<file path="src/rtl/mem_port_arbiter_pkg.sv">
// Shared definitions for the memory-port arbiter: FSM encodings,
// stall-bit positions and common constant words.
package mem_port_arbiter_pkg;

    typedef enum logic [1:0] {
        ST_IDLE     = 2'd0,
        ST_IF_BUSY  = 2'd1,
        ST_MEM_BUSY = 2'd2,
        ST_RESP     = 2'd3
    } arb_state_e;

    // Bit positions inside the {ex_mem, id_ex, if_id, pc} stall vector.
    localparam int STALL_PC    = 0;
    localparam int STALL_IFID  = 1;
    localparam int STALL_IDEX  = 2;
    localparam int STALL_EXMEM = 3;

    localparam logic [31:0] ZeroWord     = 32'h0000_0000;
    localparam logic        WriteDisable = 1'b0;
    localparam logic [3:0]  SelAll       = 4'hF;

endpackage

</file>
<file path="src/rtl/arb_watchdog.sv">
// Per-transaction watchdog: counts busy cycles and flags the last allowed one.
module arb_watchdog #(
    parameter int TIMEOUT = 16,
    parameter int CNT_W   = 8
) (
    input  logic clk_i,
    input  logic rst_i,
    input  logic clr_i,
    input  logic en_i,
    output logic expired_o
);

    localparam logic [CNT_W-1:0] LastCount = CNT_W'(TIMEOUT - 1);

    logic [CNT_W-1:0] r_cnt;

    // Count busy cycles; hold once the limit is reached, restart on clear.
    // NOTE: sequential state uses non-blocking (<=) so every flop samples pre-edge values.
    always_ff @(posedge clk_i or negedge rst_i) begin
        if (!rst_i) begin
            r_cnt <= '0;
        end else if (clr_i) begin
            r_cnt <= '0;
        end else if (en_i && !expired_o) begin
            r_cnt <= r_cnt + CNT_W'(1);
        end
    end

    assign expired_o = (r_cnt == LastCount);

endmodule

</file>
<file path="src/rtl/mem_port_arbiter.sv">
// Arbitrates the single memory bus port between instruction fetch and
// load/store, sequences each bus transaction, and drives pipeline stalls.
module mem_port_arbiter
    import mem_port_arbiter_pkg::*;
#(
    parameter int TIMEOUT = 16,
    parameter int CNT_W   = 8
) (
    input  logic        clk_i,
    input  logic        rst_i,
    input  logic        if_req_i,
    input  logic [31:0] if_addr_i,
    input  logic        if_flush_i,
    output logic [31:0] if_rdata_o,
    output logic        if_valid_o,
    input  logic        mem_req_i,
    input  logic        mem_we_i,
    input  logic [3:0]  mem_sel_i,
    input  logic [31:0] mem_addr_i,
    input  logic [31:0] mem_wdata_i,
    output logic [31:0] mem_rdata_o,
    output logic        mem_valid_o,
    output logic        err_o,
    output logic        bus_req_o,
    output logic        bus_we_o,
    output logic [3:0]  bus_sel_o,
    output logic [31:0] bus_addr_o,
    output logic [31:0] bus_wdata_o,
    input  logic [31:0] bus_rdata_i,
    input  logic        bus_ack_i,
    output logic [3:0]  stall_o
);

    arb_state_e  r_state;
    arb_state_e  w_next;

    logic [31:0] r_addr;
    logic [31:0] r_wdata;
    logic [31:0] r_rdata;
    logic [31:0] r_if_last;
    logic [31:0] r_mem_last;
    logic [3:0]  r_sel;
    logic        r_we;
    logic        r_owner_mem;
    logic        r_err;
    logic        r_discard;

    logic        w_busy;
    logic        w_expired;
    logic        w_grant_mem;
    logic        w_grant_if;
    logic        w_if_valid;
    logic        w_mem_valid;
    logic        w_mem_stall;
    logic        w_if_stall;
    logic [3:0]  w_stall;

    assign w_busy = (r_state == ST_IF_BUSY) || (r_state == ST_MEM_BUSY);

    arb_watchdog #(
        .TIMEOUT (TIMEOUT),
        .CNT_W   (CNT_W)
    ) u_watchdog (
        .clk_i     (clk_i),
        .rst_i     (rst_i),
        .clr_i     (!w_busy),
        .en_i      (w_busy),
        .expired_o (w_expired)
    );

    // State register.
    always_ff @(posedge clk_i or negedge rst_i) begin
        if (!rst_i) begin
            r_state <= ST_IDLE;
        end else begin
            r_state <= w_next;
        end
    end

    // Next-state and grant decode; MEM wins in IDLE since it is the older instruction.
    // NOTE: every always_comb output gets a default first so no latch is inferred.
    always_comb begin
        w_next      = r_state;
        w_grant_mem = 1'b0;
        w_grant_if  = 1'b0;
        case (r_state)
            ST_IDLE: begin
                if (mem_req_i) begin
                    w_next      = ST_MEM_BUSY;
                    w_grant_mem = 1'b1;
                end else if (if_req_i) begin
                    w_next     = ST_IF_BUSY;
                    w_grant_if = 1'b1;
                end
            end
            ST_IF_BUSY, ST_MEM_BUSY: begin
                if (bus_ack_i || w_expired) begin
                    w_next = ST_RESP;
                end
            end
            ST_RESP: w_next = ST_IDLE;
            default: w_next = ST_IDLE;
        endcase
    end

    // Latch the granted request and capture the response (or zero on timeout).
    always_ff @(posedge clk_i or negedge rst_i) begin
        if (!rst_i) begin
            r_addr      <= ZeroWord;
            r_wdata     <= ZeroWord;
            r_sel       <= 4'h0;
            r_we        <= WriteDisable;
            r_owner_mem <= 1'b0;
            r_rdata     <= ZeroWord;
            r_err       <= 1'b0;
        end else if (w_grant_mem) begin
            r_addr      <= mem_addr_i;
            r_wdata     <= mem_wdata_i;
            r_sel       <= mem_sel_i;
            r_we        <= mem_we_i;
            r_owner_mem <= 1'b1;
            r_err       <= 1'b0;
        end else if (w_grant_if) begin
            r_addr      <= if_addr_i;
            r_wdata     <= ZeroWord;
            r_sel       <= SelAll;
            r_we        <= WriteDisable;
            r_owner_mem <= 1'b0;
            r_err       <= 1'b0;
        end else if (w_busy) begin
            if (bus_ack_i) begin
                r_rdata <= bus_rdata_i;
                r_err   <= 1'b0;
            end else if (w_expired) begin
                r_rdata <= ZeroWord;
                r_err   <= 1'b1;
            end
        end
    end

    // Discard flag: a branch flush during an IF access kills its result.
    always_ff @(posedge clk_i or negedge rst_i) begin
        if (!rst_i) begin
            r_discard <= 1'b0;
        end else if (r_state == ST_RESP) begin
            r_discard <= 1'b0;
        end else if ((r_state == ST_IF_BUSY) && if_flush_i) begin
            r_discard <= 1'b1;
        end
    end

    // A flush arriving in RESP itself must also suppress the pulse.
    assign w_if_valid  = (r_state == ST_RESP) && !r_owner_mem && !r_discard && !if_flush_i;
    assign w_mem_valid = (r_state == ST_RESP) && r_owner_mem;

    // Hold the last delivered data so read data stays stable between pulses.
    always_ff @(posedge clk_i or negedge rst_i) begin
        if (!rst_i) begin
            r_if_last  <= ZeroWord;
            r_mem_last <= ZeroWord;
        end else begin
            if (w_if_valid) begin
                r_if_last <= r_rdata;
            end
            if (w_mem_valid) begin
                r_mem_last <= r_rdata;
            end
        end
    end

    assign if_valid_o  = w_if_valid;
    assign mem_valid_o = w_mem_valid;
    assign if_rdata_o  = w_if_valid  ? r_rdata : r_if_last;
    assign mem_rdata_o = w_mem_valid ? r_rdata : r_mem_last;
    assign err_o       = r_err && (w_if_valid || w_mem_valid);

    assign bus_req_o   = w_busy;
    assign bus_we_o    = w_busy && r_we;
    assign bus_sel_o   = r_sel;
    assign bus_addr_o  = r_addr;
    assign bus_wdata_o = r_wdata;

    // Stall vector: a pending load/store freezes everything, a pending fetch freezes pc and if_id.
    assign w_mem_stall = mem_req_i && !w_mem_valid;
    assign w_if_stall  = if_req_i && !w_if_valid;

    always_comb begin
        w_stall              = 4'b0000;
        w_stall[STALL_EXMEM] = w_mem_stall;
        w_stall[STALL_IDEX]  = w_mem_stall;
        w_stall[STALL_IFID]  = w_mem_stall || w_if_stall;
        w_stall[STALL_PC]    = w_mem_stall || w_if_stall;
    end

    assign stall_o = w_stall;

endmodule

</file>
<file path="config.mk">
export PLATFORM = asap7
export DESIGN_NAME = mem_port_arbiter
export DESIGN_NICKNAME = d
export VERILOG_FILES = /design/src/rtl/mem_port_arbiter_pkg.sv /design/src/rtl/arb_watchdog.sv /design/src/rtl/mem_port_arbiter.sv
export SDC_FILE = /design/constraint.sdc
export NUM_CORES = 1
export LEC_CHECK = 0
export BUFFER_PORTS_ARGS = -buffer_cell BUFx3_ASAP7_75t_R
export CORE_AREA = 1 1 16.2 16.4
export CORNER = TC
export CTS_CLUSTER_SIZE = 16
export DETAILED_ROUTE_END_ITERATION = 7
export DIE_AREA = 0 0 17.2 17.4
export GPL_TIMING_DRIVEN = 0
export PLACE_DENSITY = 0.81
export SLEW_MARGIN = 20
export SYNTH_ARGS = -nofsm -noshare
export SYNTH_HDL_FRONTEND = slang
export SYNTH_SLANG_ARGS = --single-unit
</file>
<file path="constraint.sdc">
# times in ps, capacitances in fF
create_clock -name clk_i -period 385 [get_ports clk_i]
set_input_delay 77 -clock clk_i [delete_from_list [all_inputs] [get_ports clk_i]]
set_output_delay 77 -clock clk_i [all_outputs]
set_load 1 [all_outputs]
</file>
<file path="asap7_excerpts/config.mk">
# Excerpt of asap7/config.mk
# The design's config.mk overrides what is set with ?=.
export DONT_USE_CELLS          = *x1p*_ASAP7* *xp*_ASAP7*
export DONT_USE_CELLS          += SDF* ICG*
export PLACE_DENSITY ?= 0.60
export MIN_ROUTING_LAYER       ?= M2
export MIN_CLK_ROUTING_LAYER   ?= M4
export MAX_ROUTING_LAYER       ?= M7
</file>
<file path="asap7_excerpts/tech.lef">
# Excerpt of asap7/lef/asap7_tech_1x_201209.lef
LAYER M1
  TYPE ROUTING ;
  DIRECTION VERTICAL ;
  PITCH 0.036 ;
  WIDTH 0.018 ;
END M1
LAYER M2
  TYPE ROUTING ;
  DIRECTION HORIZONTAL ;
  WIDTH 0.018 ;
  PITCH 0.045 0.036 ;
END M2
LAYER M3
  TYPE ROUTING ;
  DIRECTION VERTICAL ;
  PITCH 0.036 ;
  WIDTH 0.018 ;
END M3
LAYER M4
  TYPE ROUTING ;
  DIRECTION HORIZONTAL ;
  PITCH 0.048 ;
  WIDTH 0.024 ;
END M4
LAYER M5
  TYPE ROUTING ;
  DIRECTION VERTICAL ;
  PITCH 0.048 ;
  WIDTH 0.024 ;
END M5
LAYER M6
  TYPE ROUTING ;
  DIRECTION HORIZONTAL ;
  PITCH 0.064 ;
  WIDTH 0.032 ;
END M6
LAYER M7
  TYPE ROUTING ;
  DIRECTION VERTICAL ;
  PITCH 0.064 ;
  WIDTH 0.032 ;
  TYPE ROUTING ;
  DIRECTION VERTICAL ;
END M7
# Excerpt of asap7/lef/asap7sc7p5t_28_R_1x_220121a.lef
SITE asap7sc7p5t
  CLASS CORE ;
  SIZE 0.054 BY 0.270 ;
END asap7sc7p5t
</file>
<file path="asap7_excerpts/setRC.tcl">
# Excerpt of asap7/setRC.tcl
# Resistance in kohm and capacitance in fF, per um of wire. Final timing uses extracted values instead.
set_layer_rc -layer M2 -resistance 4.62311E-02 -capacitance 1.84542E-01
set_layer_rc -layer M3 -resistance 3.63251E-02 -capacitance 1.53955E-01
set_layer_rc -layer M4 -resistance 2.03083E-02 -capacitance 1.89434E-01
set_layer_rc -layer M5 -resistance 1.93005E-02 -capacitance 1.71593E-01
set_layer_rc -layer M6 -resistance 1.18619E-02 -capacitance 1.76146E-01
set_layer_rc -layer M7 -resistance 1.25311E-02 -capacitance 1.47030E-01
set_wire_rc -signal -resistance 3.23151E-02 -capacitance 1.73323E-01
set_wire_rc -clock -resistance 5.13971E-02 -capacitance 1.44549E-01
</file>
<file path="asap7_excerpts/cells.lib">
/* Excerpt of the cell library that the flow read, with its values unchanged. Cells: for some kinds
   of gate, the type with the most instances after synthesis. Some cells of the worst setup path
   after synthesis are included. Delay tables are given for some arcs of that path, cut to the rows
   and columns near its slews and loads. Where several tables fit an arc's edges, the slowest sets
   its delay; tables that set no delay on this path are left out. All files have the units and
   conditions of the first. Everything else is left out. */
/* asap7/lib/NLDM/asap7sc7p5t_AO_RVT_TT_nldm_211120.lib.gz */
library (asap7sc7p5t_AO_RVT_TT_nldm_211120) {
  delay_model : table_lookup;
  capacitive_load_unit (1,ff);
  leakage_power_unit : "1pW";
  time_unit : "1ps";
  voltage_unit : "1V";
  nom_temperature : 25;
  nom_voltage : 0.7;
  operating_conditions (PVT_0P7V_25C) {
    process : 1;
    temperature : 25;
    voltage : 0.7;
  }
  lu_table_template (delay_template_7x7_x1) {
    variable_1 : input_net_transition;
    variable_2 : total_output_net_capacitance;
  }
  cell (AO21x1_ASAP7_75t_R) {
    area : 0.08748;
    pin (Y) {
      direction : output;
      function : "(A1 * A2) + (B)";
      max_capacitance : 46.08;
      timing () {
        related_pin : "B";
        timing_sense : positive_unate;
        timing_type : combinational;
        when : "(!A1 * A2)";
        cell_fall (delay_template_7x7_x1) {
          index_1 ("5, 10, 20");
          index_2 ("1.44, 2.88, 5.76");
          values ( \
            "23.8612, 29.1279, 38.7999", \
            "25.1099, 30.3734, 40.0511", \
            "27.6486, 32.9208, 42.6057" \
          );
        }
      }
    }
    pin (A1) {
      direction : input;
      capacitance : 0.556025;
    }
    pin (A2) {
      direction : input;
      capacitance : 0.57002;
    }
    pin (B) {
      direction : input;
      capacitance : 0.570737;
    }
  }
}
/* asap7/lib/NLDM/asap7sc7p5t_INVBUF_RVT_TT_nldm_220122.lib.gz */
library (asap7sc7p5t_INVBUF_RVT_TT_nldm_211120) {
  lu_table_template (delay_template_7x7_x1) {
    variable_1 : input_net_transition;
    variable_2 : total_output_net_capacitance;
  }
  cell (BUFx2_ASAP7_75t_R) {
    area : 0.0729;
    leakage_power () {
      value : 136.426;
    }
    pin (Y) {
      direction : output;
      function : "A";
      max_capacitance : 92.16;
      timing () {
        related_pin : "A";
        timing_sense : positive_unate;
        timing_type : combinational;
        cell_fall (delay_template_7x7_x1) {
          index_1 ("5, 10, 20");
          index_2 ("1.44, 2.88, 5.76");
          values ( \
            "18.469, 21.5177, 26.7805", \
            "20.1543, 23.2247, 28.4881", \
            "23.8343, 26.8191, 32.0155" \
          );
        }
      }
    }
    pin (A) {
      direction : input;
      capacitance : 0.534279;
    }
  }
  cell (BUFx3_ASAP7_75t_R) {
    area : 0.08748;
    pin (Y) {
      direction : output;
      function : "A";
      max_capacitance : 92.16;
      timing () {
        related_pin : "A";
        timing_sense : positive_unate;
        timing_type : combinational;
        cell_fall (delay_template_7x7_x1) {
          index_1 ("10, 20, 40, 80");
          index_2 ("5.76, 11.52");
          values ( \
            "24.3236, 30.9962", \
            "27.9728, 34.4761", \
            "34.4179, 41.1153", \
            "43.3931, 50.3196" \
          );
        }
      }
    }
    pin (A) {
      direction : input;
      capacitance : 0.62959;
    }
  }
  cell (BUFx6f_ASAP7_75t_R) {
    area : 0.1458;
    pin (Y) {
      direction : output;
      function : "A";
      max_capacitance : 184.32;
      timing () {
        related_pin : "A";
        timing_sense : positive_unate;
        timing_type : combinational;
        cell_fall (delay_template_7x7_x1) {
          index_1 ("10, 20, 40");
          index_2 ("5.76, 11.52");
          values ( \
            "19.9362, 23.7036", \
            "23.4789, 27.2467", \
            "29.6023, 33.501" \
          );
        }
      }
    }
    pin (A) {
      direction : input;
      capacitance : 1.20287;
    }
  }
  cell (INVx1_ASAP7_75t_R) {
    area : 0.04374;
    leakage_power () {
      value : 51.1588;
    }
    pin (Y) {
      direction : output;
      function : "!A";
      max_capacitance : 46.08;
    }
    pin (A) {
      direction : input;
      capacitance : 0.619928;
    }
  }
}
/* asap7/lib/NLDM/asap7sc7p5t_SEQ_RVT_TT_nldm_220123.lib */
library (asap7sc7p5t_SEQ_RVT_TT_nldm_220123) {
  lu_table_template (delay_template_7x7) {
    variable_1 : input_net_transition;
    variable_2 : total_output_net_capacitance;
  }
  cell (DFFASRHQNx1_ASAP7_75t_R) {
    area : 0.37908;
    leakage_power () {
      value : 288.555;
    }
    pin (QN) {
      direction : output;
      function : "IQN";
      max_capacitance : 46.08;
      timing () {
        related_pin : "CLK";
        timing_sense : non_unate;
        timing_type : rising_edge;
        cell_fall (delay_template_7x7) {
          index_1 ("5, 10");
          index_2 ("0.72, 1.44, 2.88");
          values ( \
            "52.3163, 58.133, 67.2161", \
            "54.0278, 59.8579, 68.9454" \
          );
        }
      }
    }
    pin (CLK) {
      direction : input;
      capacitance : 0.462899;
    }
    pin (D) {
      direction : input;
      capacitance : 0.561679;
    }
    pin (RESETN) {
      direction : input;
      capacitance : 0.73979;
    }
    pin (SETN) {
      direction : input;
      capacitance : 1.07945;
    }
    ff (IQN,IQNN) {
      clear : "!SETN";
      clocked_on : "CLK";
      next_state : "!D";
      preset : "!RESETN";
    }
  }
}
/* asap7/lib/NLDM/asap7sc7p5t_SIMPLE_RVT_TT_nldm_211120.lib.gz */
library (asap7sc7p5t_SIMPLE_RVT_TT_nldm_211120) {
  lu_table_template (delay_template_7x7_x1) {
    variable_1 : input_net_transition;
    variable_2 : total_output_net_capacitance;
  }
  cell (AND2x2_ASAP7_75t_R) {
    area : 0.08748;
    pin (Y) {
      direction : output;
      function : "(A * B)";
      max_capacitance : 92.16;
      timing () {
        related_pin : "B";
        timing_sense : positive_unate;
        timing_type : combinational;
        cell_fall (delay_template_7x7_x1) {
          index_1 ("20, 40, 80");
          index_2 ("1.44, 2.88, 5.76");
          values ( \
            "24.3725, 27.4639, 32.7735", \
            "30.8326, 34.0313, 39.3245", \
            "39.9316, 43.3393, 48.9381" \
          );
        }
      }
    }
    pin (A) {
      direction : input;
      capacitance : 0.483326;
    }
    pin (B) {
      direction : input;
      capacitance : 0.526322;
    }
  }
  cell (OR3x1_ASAP7_75t_R) {
    area : 0.08748;
    pin (Y) {
      direction : output;
      function : "(A) + (B) + (C)";
      max_capacitance : 46.08;
      timing () {
        related_pin : "C";
        timing_sense : positive_unate;
        timing_type : combinational;
        cell_fall (delay_template_7x7_x1) {
          index_1 ("5, 10, 20, 40");
          index_2 ("1.44, 2.88");
          values ( \
            "31.5357, 37.4773", \
            "32.6708, 38.621", \
            "34.7543, 40.6799", \
            "38.4776, 44.4442" \
          );
        }
      }
    }
    pin (A) {
      direction : input;
      capacitance : 0.591509;
    }
    pin (B) {
      direction : input;
      capacitance : 0.553062;
    }
    pin (C) {
      direction : input;
      capacitance : 0.553348;
    }
  }
}
</file>
== Cells and area after synthesis, for the excerpt's cell types ==
{| class="wikitable"
|+ Cells by type
! cell !! count !! area of all instances (sq um)
|-
| DFFASRHQNx1 || 178 || 67.476
|-
| INVx1 || 116 || 5.074
|-
| BUFx2 || 40 || 2.916
|-
| AO21x1 || 35 || 3.062
|-
| BUFx3 || 13 || 1.137
|-
| BUFx6f || 9 || 1.312
|-
| AND2x2 || 7 || 0.612
|-
| OR3x1 || 2 || 0.175
|-
| other types (24) || 338 || 43.419
|-
| all cells || 738 || 125.184
|}

== Slew, load and delay along the worst setup path after synthesis ==
No wires, ideal clock.

* Path kind: flip-flop to output port
* Launch clock arrival: 0.0 ps

{| class="wikitable"
|+ Arc by arc
! cell !! pins !! edge in and out !! slew at the input (ps) !! load (fF) !! arc delay (ps) !! arrival at the output (ps)
|-
| DFFASRHQNx1 || CLK to QN || rise to fall || 0.0 || 1.20 || 54.5 || 54.5
|-
| BUFx6f || A to Y || fall to fall || 25.6 || 6.68 || 25.8 || 80.3
|-
| OR3x1 || C to Y || fall to fall || 12.7 || 2.23 || 36.5 || 116.8
|-
| BUFx3 || A to Y || fall to fall || 22.2 || 8.07 || 31.3 || 148.1
|-
| AND2x2 || B to Y || fall to fall || 22.6 || 1.64 || 25.7 || 173.7
|-
| AO21x1 || B to Y || fall to fall || 10.7 || 1.53 || 25.6 || 199.4
|-
| BUFx2 || A to Y || fall to fall || 16.0 || 1.00 || 21.5 || 220.8
|}

* Arrival time: 220.8 ps
* Required time: 308.0 ps
* Path slack: 87.2 ps

==> results.sh <==
export IMPL_ys_dominant_reg_cell="DFFASRHQNx1"
export IMPL_fin_cells=1360
export IMPL_place_congestion=0.576
export IMPL_io_buffers=278
export IMPL_hold_ws_ps=5.01
export IMPL_viasPerCell=6.93
export IMPL_synthCells=738
export IMPL_grt_pass1_wl_um=4610
export IMPL_cts_root_buf="BUFx4"
export IMPL_h_tree_depth=4
export IMPL_path_delay_family="buffers and inverters"
export IMPL_globalRoutem4Util=0.0437
export IMPL_maxSlewViolCount=0
export IMPL_endpoint_kind="output pin"
export IMPL_m2_usage=0.255
export IMPL_hold_viol=0
export IMPL_ir_worst_vdd_v=0.00728
export IMPL_power_mw=3.11
export IMPL_synth_cell_type_count=32
export IMPL_max_clock_freq_mhz=2490
export IMPL_setup_violations_final=69
export IMPL_crit_slowest_cell="DFFASRHQNx1"
export IMPL_fin_crit_sh=1.04
export IMPL_rsz0062_at_grt="yes"
export IMPL_cp_data_arrival_time_ps=325
export IMPL_clk_latency_ps=86
export IMPL_wire_per_inst_um=2.23
export IMPL_max_stage_delay_ps=63
export IMPL_internal_power_mw=1.97
export IMPL_post_synth_cell_area_avg_um2=0.170
export IMPL_num_rows=56
export IMPL_failed_checks="negative setup slack"
export IMPL_numCtsBuffers=17
export IMPL_busiest_layer="M2"
export IMPL_syn_area_um2=125
export IMPL_grt_pass1_vias=8901
export IMPL_min_period_ps=402
export IMPL_die_y_um=17.4
export IMPL_status="complete, but fails checks"
export IMPL_fin_nets=1374
export IMPL_post_dp_cell_area_um2=161
export IMPL_diodes=0
export IMPL_path_cells="BUFx6f, OR3x1, BUFx6f, AND2x4, AO21x1, BUFx3, BUFx6f"
export IMPL_clockBufferDepth=2
export IMPL_wl_um=3030
export IMPL_post_route_util=0.746
export IMPL_overflow=0
export IMPL_yosysWarnings=1
export IMPL_drt_pre_antenna_iters=4
export IMPL_vias=9430
export IMPL_initial_utilization=0.546
export IMPL_ys_ff_latch=178
export IMPL_final_layout_size_suffix_gt1_frac=0.419
export IMPL_dpl_cell_count=1307
export IMPL_p_switching_mw=1.15
export IMPL_synth_async_sr_flop_share=1.00
export IMPL_m3_usage=0.242
export IMPL_cp_max_fo=6
export IMPL_grt_total_usage=0.121
export IMPL_path_clk_slew_ps=24
export IMPL_drt_iter0_drc=292
export IMPL_boundaryPins=280
export IMPL_combPwrFrac=0.508
export IMPL_cap_viol_max_count=0
export IMPL_skew_ps=6.37
export IMPL_grt_max_degree=71
export IMPL_setup_tns_ps=-738
export IMPL_worst_path_stages=7
export IMPL_dpl_hpwl_um=2310
export IMPL_switching_share=0.368
export IMPL_crit_buf_inv=4
export IMPL_yosysSeqAreaShare=0.539
export IMPL_num_fill_cells=1116
export IMPL_required_ps=308
export IMPL_coreArea_um2=229
export IMPL_worstHoldPathType="input pin to asynchronous set/reset pin"
export IMPL_start_kind="flop"
export IMPL_slew_headroom=0.576
export IMPL_fin_ws_ps=-16.5
export IMPL_power_density_mw_per_mm2=18200
export IMPL_p_seq_frac=0.340
export IMPL_fin_area_um2=171
export IMPL_clkSinkCount=178
export IMPL_power_leakage_nw=122
export IMPL_ant_nets=0
export IMPL_dieArea_um2=299
export IMPL_reg2reg_depth=8
export IMPL_die_x_um=17.2
export IMPL_cts_tree="built"
export IMPL_worst_pin_slew_ps=136
export IMPL_area_growth_pct=36.8
export IMPL_drc=0
export IMPL_clockPowerShare=0.152
export IMPL_critical_path_class="flop to output pin"
export IMPL_dp_slack_ps=41.2
export IMPL_crit_top_cell="BUFx6f"
## sequential cells by signal, indices dropped and copies added, names as in the netlist
register,cells
bus_addr_o,32
bus_wdata_o,32
r_if_last,32
r_mem_last,32
r_rdata,32
u_watchdog.r_cnt,8
bus_sel_o,4
r_state,2
r_discard,1
r_err,1
r_owner_mem,1
r_we,1
## power by group through the flow
stage | sequential [mW] | clock, mW | combinational, mW
after floorplan | 1.06 | 0 | 0.984
after global placement | 1.07 | 0 | 1.48
after detailed placement | 1.07 | 0 | 1.50
after CTS | 1.06 | 0.476 | 1.55
after global routing | 1.07 | 0.491 | 1.65
final | 1.06 | 0.473 | 1.58
## cell type report
type	instances	area, µm²	share of cell area
Buffer	65	6.37	0.0372
Clock buffer	17	3.37	0.0197
Clock inverter	15	3.35	0.0196
Inverter	116	5.09	0.0297
Multi-Input combinational cell	378	47.2	0.275
Sequential cell	178	67.5	0.394
Tap cell	112	3.27	0.0191
Tie cell	178	7.79	0.0455
Timing Repair Buffer	301	27.4	0.160
## per-layer routing
metal	vias up	wire length, µm
M1	3366	-
M2	5111	966
M3	756	1480
M4	197	354
M5	0	225
M6	0	0
M7	-	0
## cell usage after synthesis (13+ instances only)
master | count | area share
OA221x2 | 32 | 0.060
AND4x1 | 34 | 0.028
NAND2x1 | 36 | 0.025
AO32x1 | 33 | 0.031
AOI21x1 | 33 | 0.031
DFFASRHQNx1 | 178 | 0.54
AO21x1 | 35 | 0.024
NOR2x1 | 35 | 0.024
AND3x1 | 36 | 0.025
BUFx3 | 13 | 0.0091
BUFx2 | 40 | 0.023
AO211x2 | 33 | 0.061
OA21x2 | 35 | 0.029
INVx1 | 116 | 0.041
## timing repair
item,in CTS,in global routing
hold buffers,1,0
gates cloned,2,0
resized for setup,26,10
setup endpoints to repair,72,72
pin swaps,3,2
setup buffers,11,8
endpoints found under the hold margin,22,0
## final timing paths
| kind | startpoint | endpoint | slack (ps) |
|---|---|---|---|
| setup / recovery | r_state[0]$_DFFE_PN0P_ | stall_o[1] | -17 |
| hold / removal | rst_i | bus_wdata_o[18]$_DFFE_PN0P_ | 5 |
| setup reg to reg | r_state[0]$_DFFE_PN0P_ | r_rdata[19]$_DFFE_PN0P_ | 106 |
| hold reg to reg | r_if_last[21]$_DFF_PN0_ | r_if_last[21]$_DFF_PN0_ | 55 |
| max in group asynchronous | rst_i | r_mem_last[20]$_DFF_PN0_ | 213 |
| min in group clk_i | mem_sel_i[3] | bus_sel_o[3]$_DFFE_PN0P_ | 7 |
## kinds of logic after synthesis
logic type | after synthesis | share of synthesized area
buffers and inverters | 182 | 0.0870
flip-flops | 178 | 0.539
other | 1 | 0.000349
XOR/XNOR | 3 | 0.00384
AND/OR/NAND/NOR | 156 | 0.115
AO/OA/AOI/OAI | 218 | 0.255
## layout by cell type (no fill, tap or decap), types with 2 or more instances in the layout
cell	n
AND2x2	6
AND3x1	36
AND4x1	34
AO211x2	33
AO21x1	35
AO32x1	33
AOI21x1	33
AOI22x1	4
BUFx10	16
BUFx2	31
BUFx24	2
BUFx3	306
BUFx4	2
BUFx4f	2
BUFx6f	24
CKINVDCx10	3
CKINVDCx5p33	2
CKINVDCx8	2
DFFASRHQNx1	178
INVx1	115
INVx5	2
INVx6	2
INVx8	4
NAND2x1	36
NOR2x1	34
OA211x2	6
OA21x2	35
OA221x2	32
OA31x2	2
OAI21x1	4
OR3x1	2
TIEHIx1	178
XOR2x2	3
(Power assumes the default switching activity.)
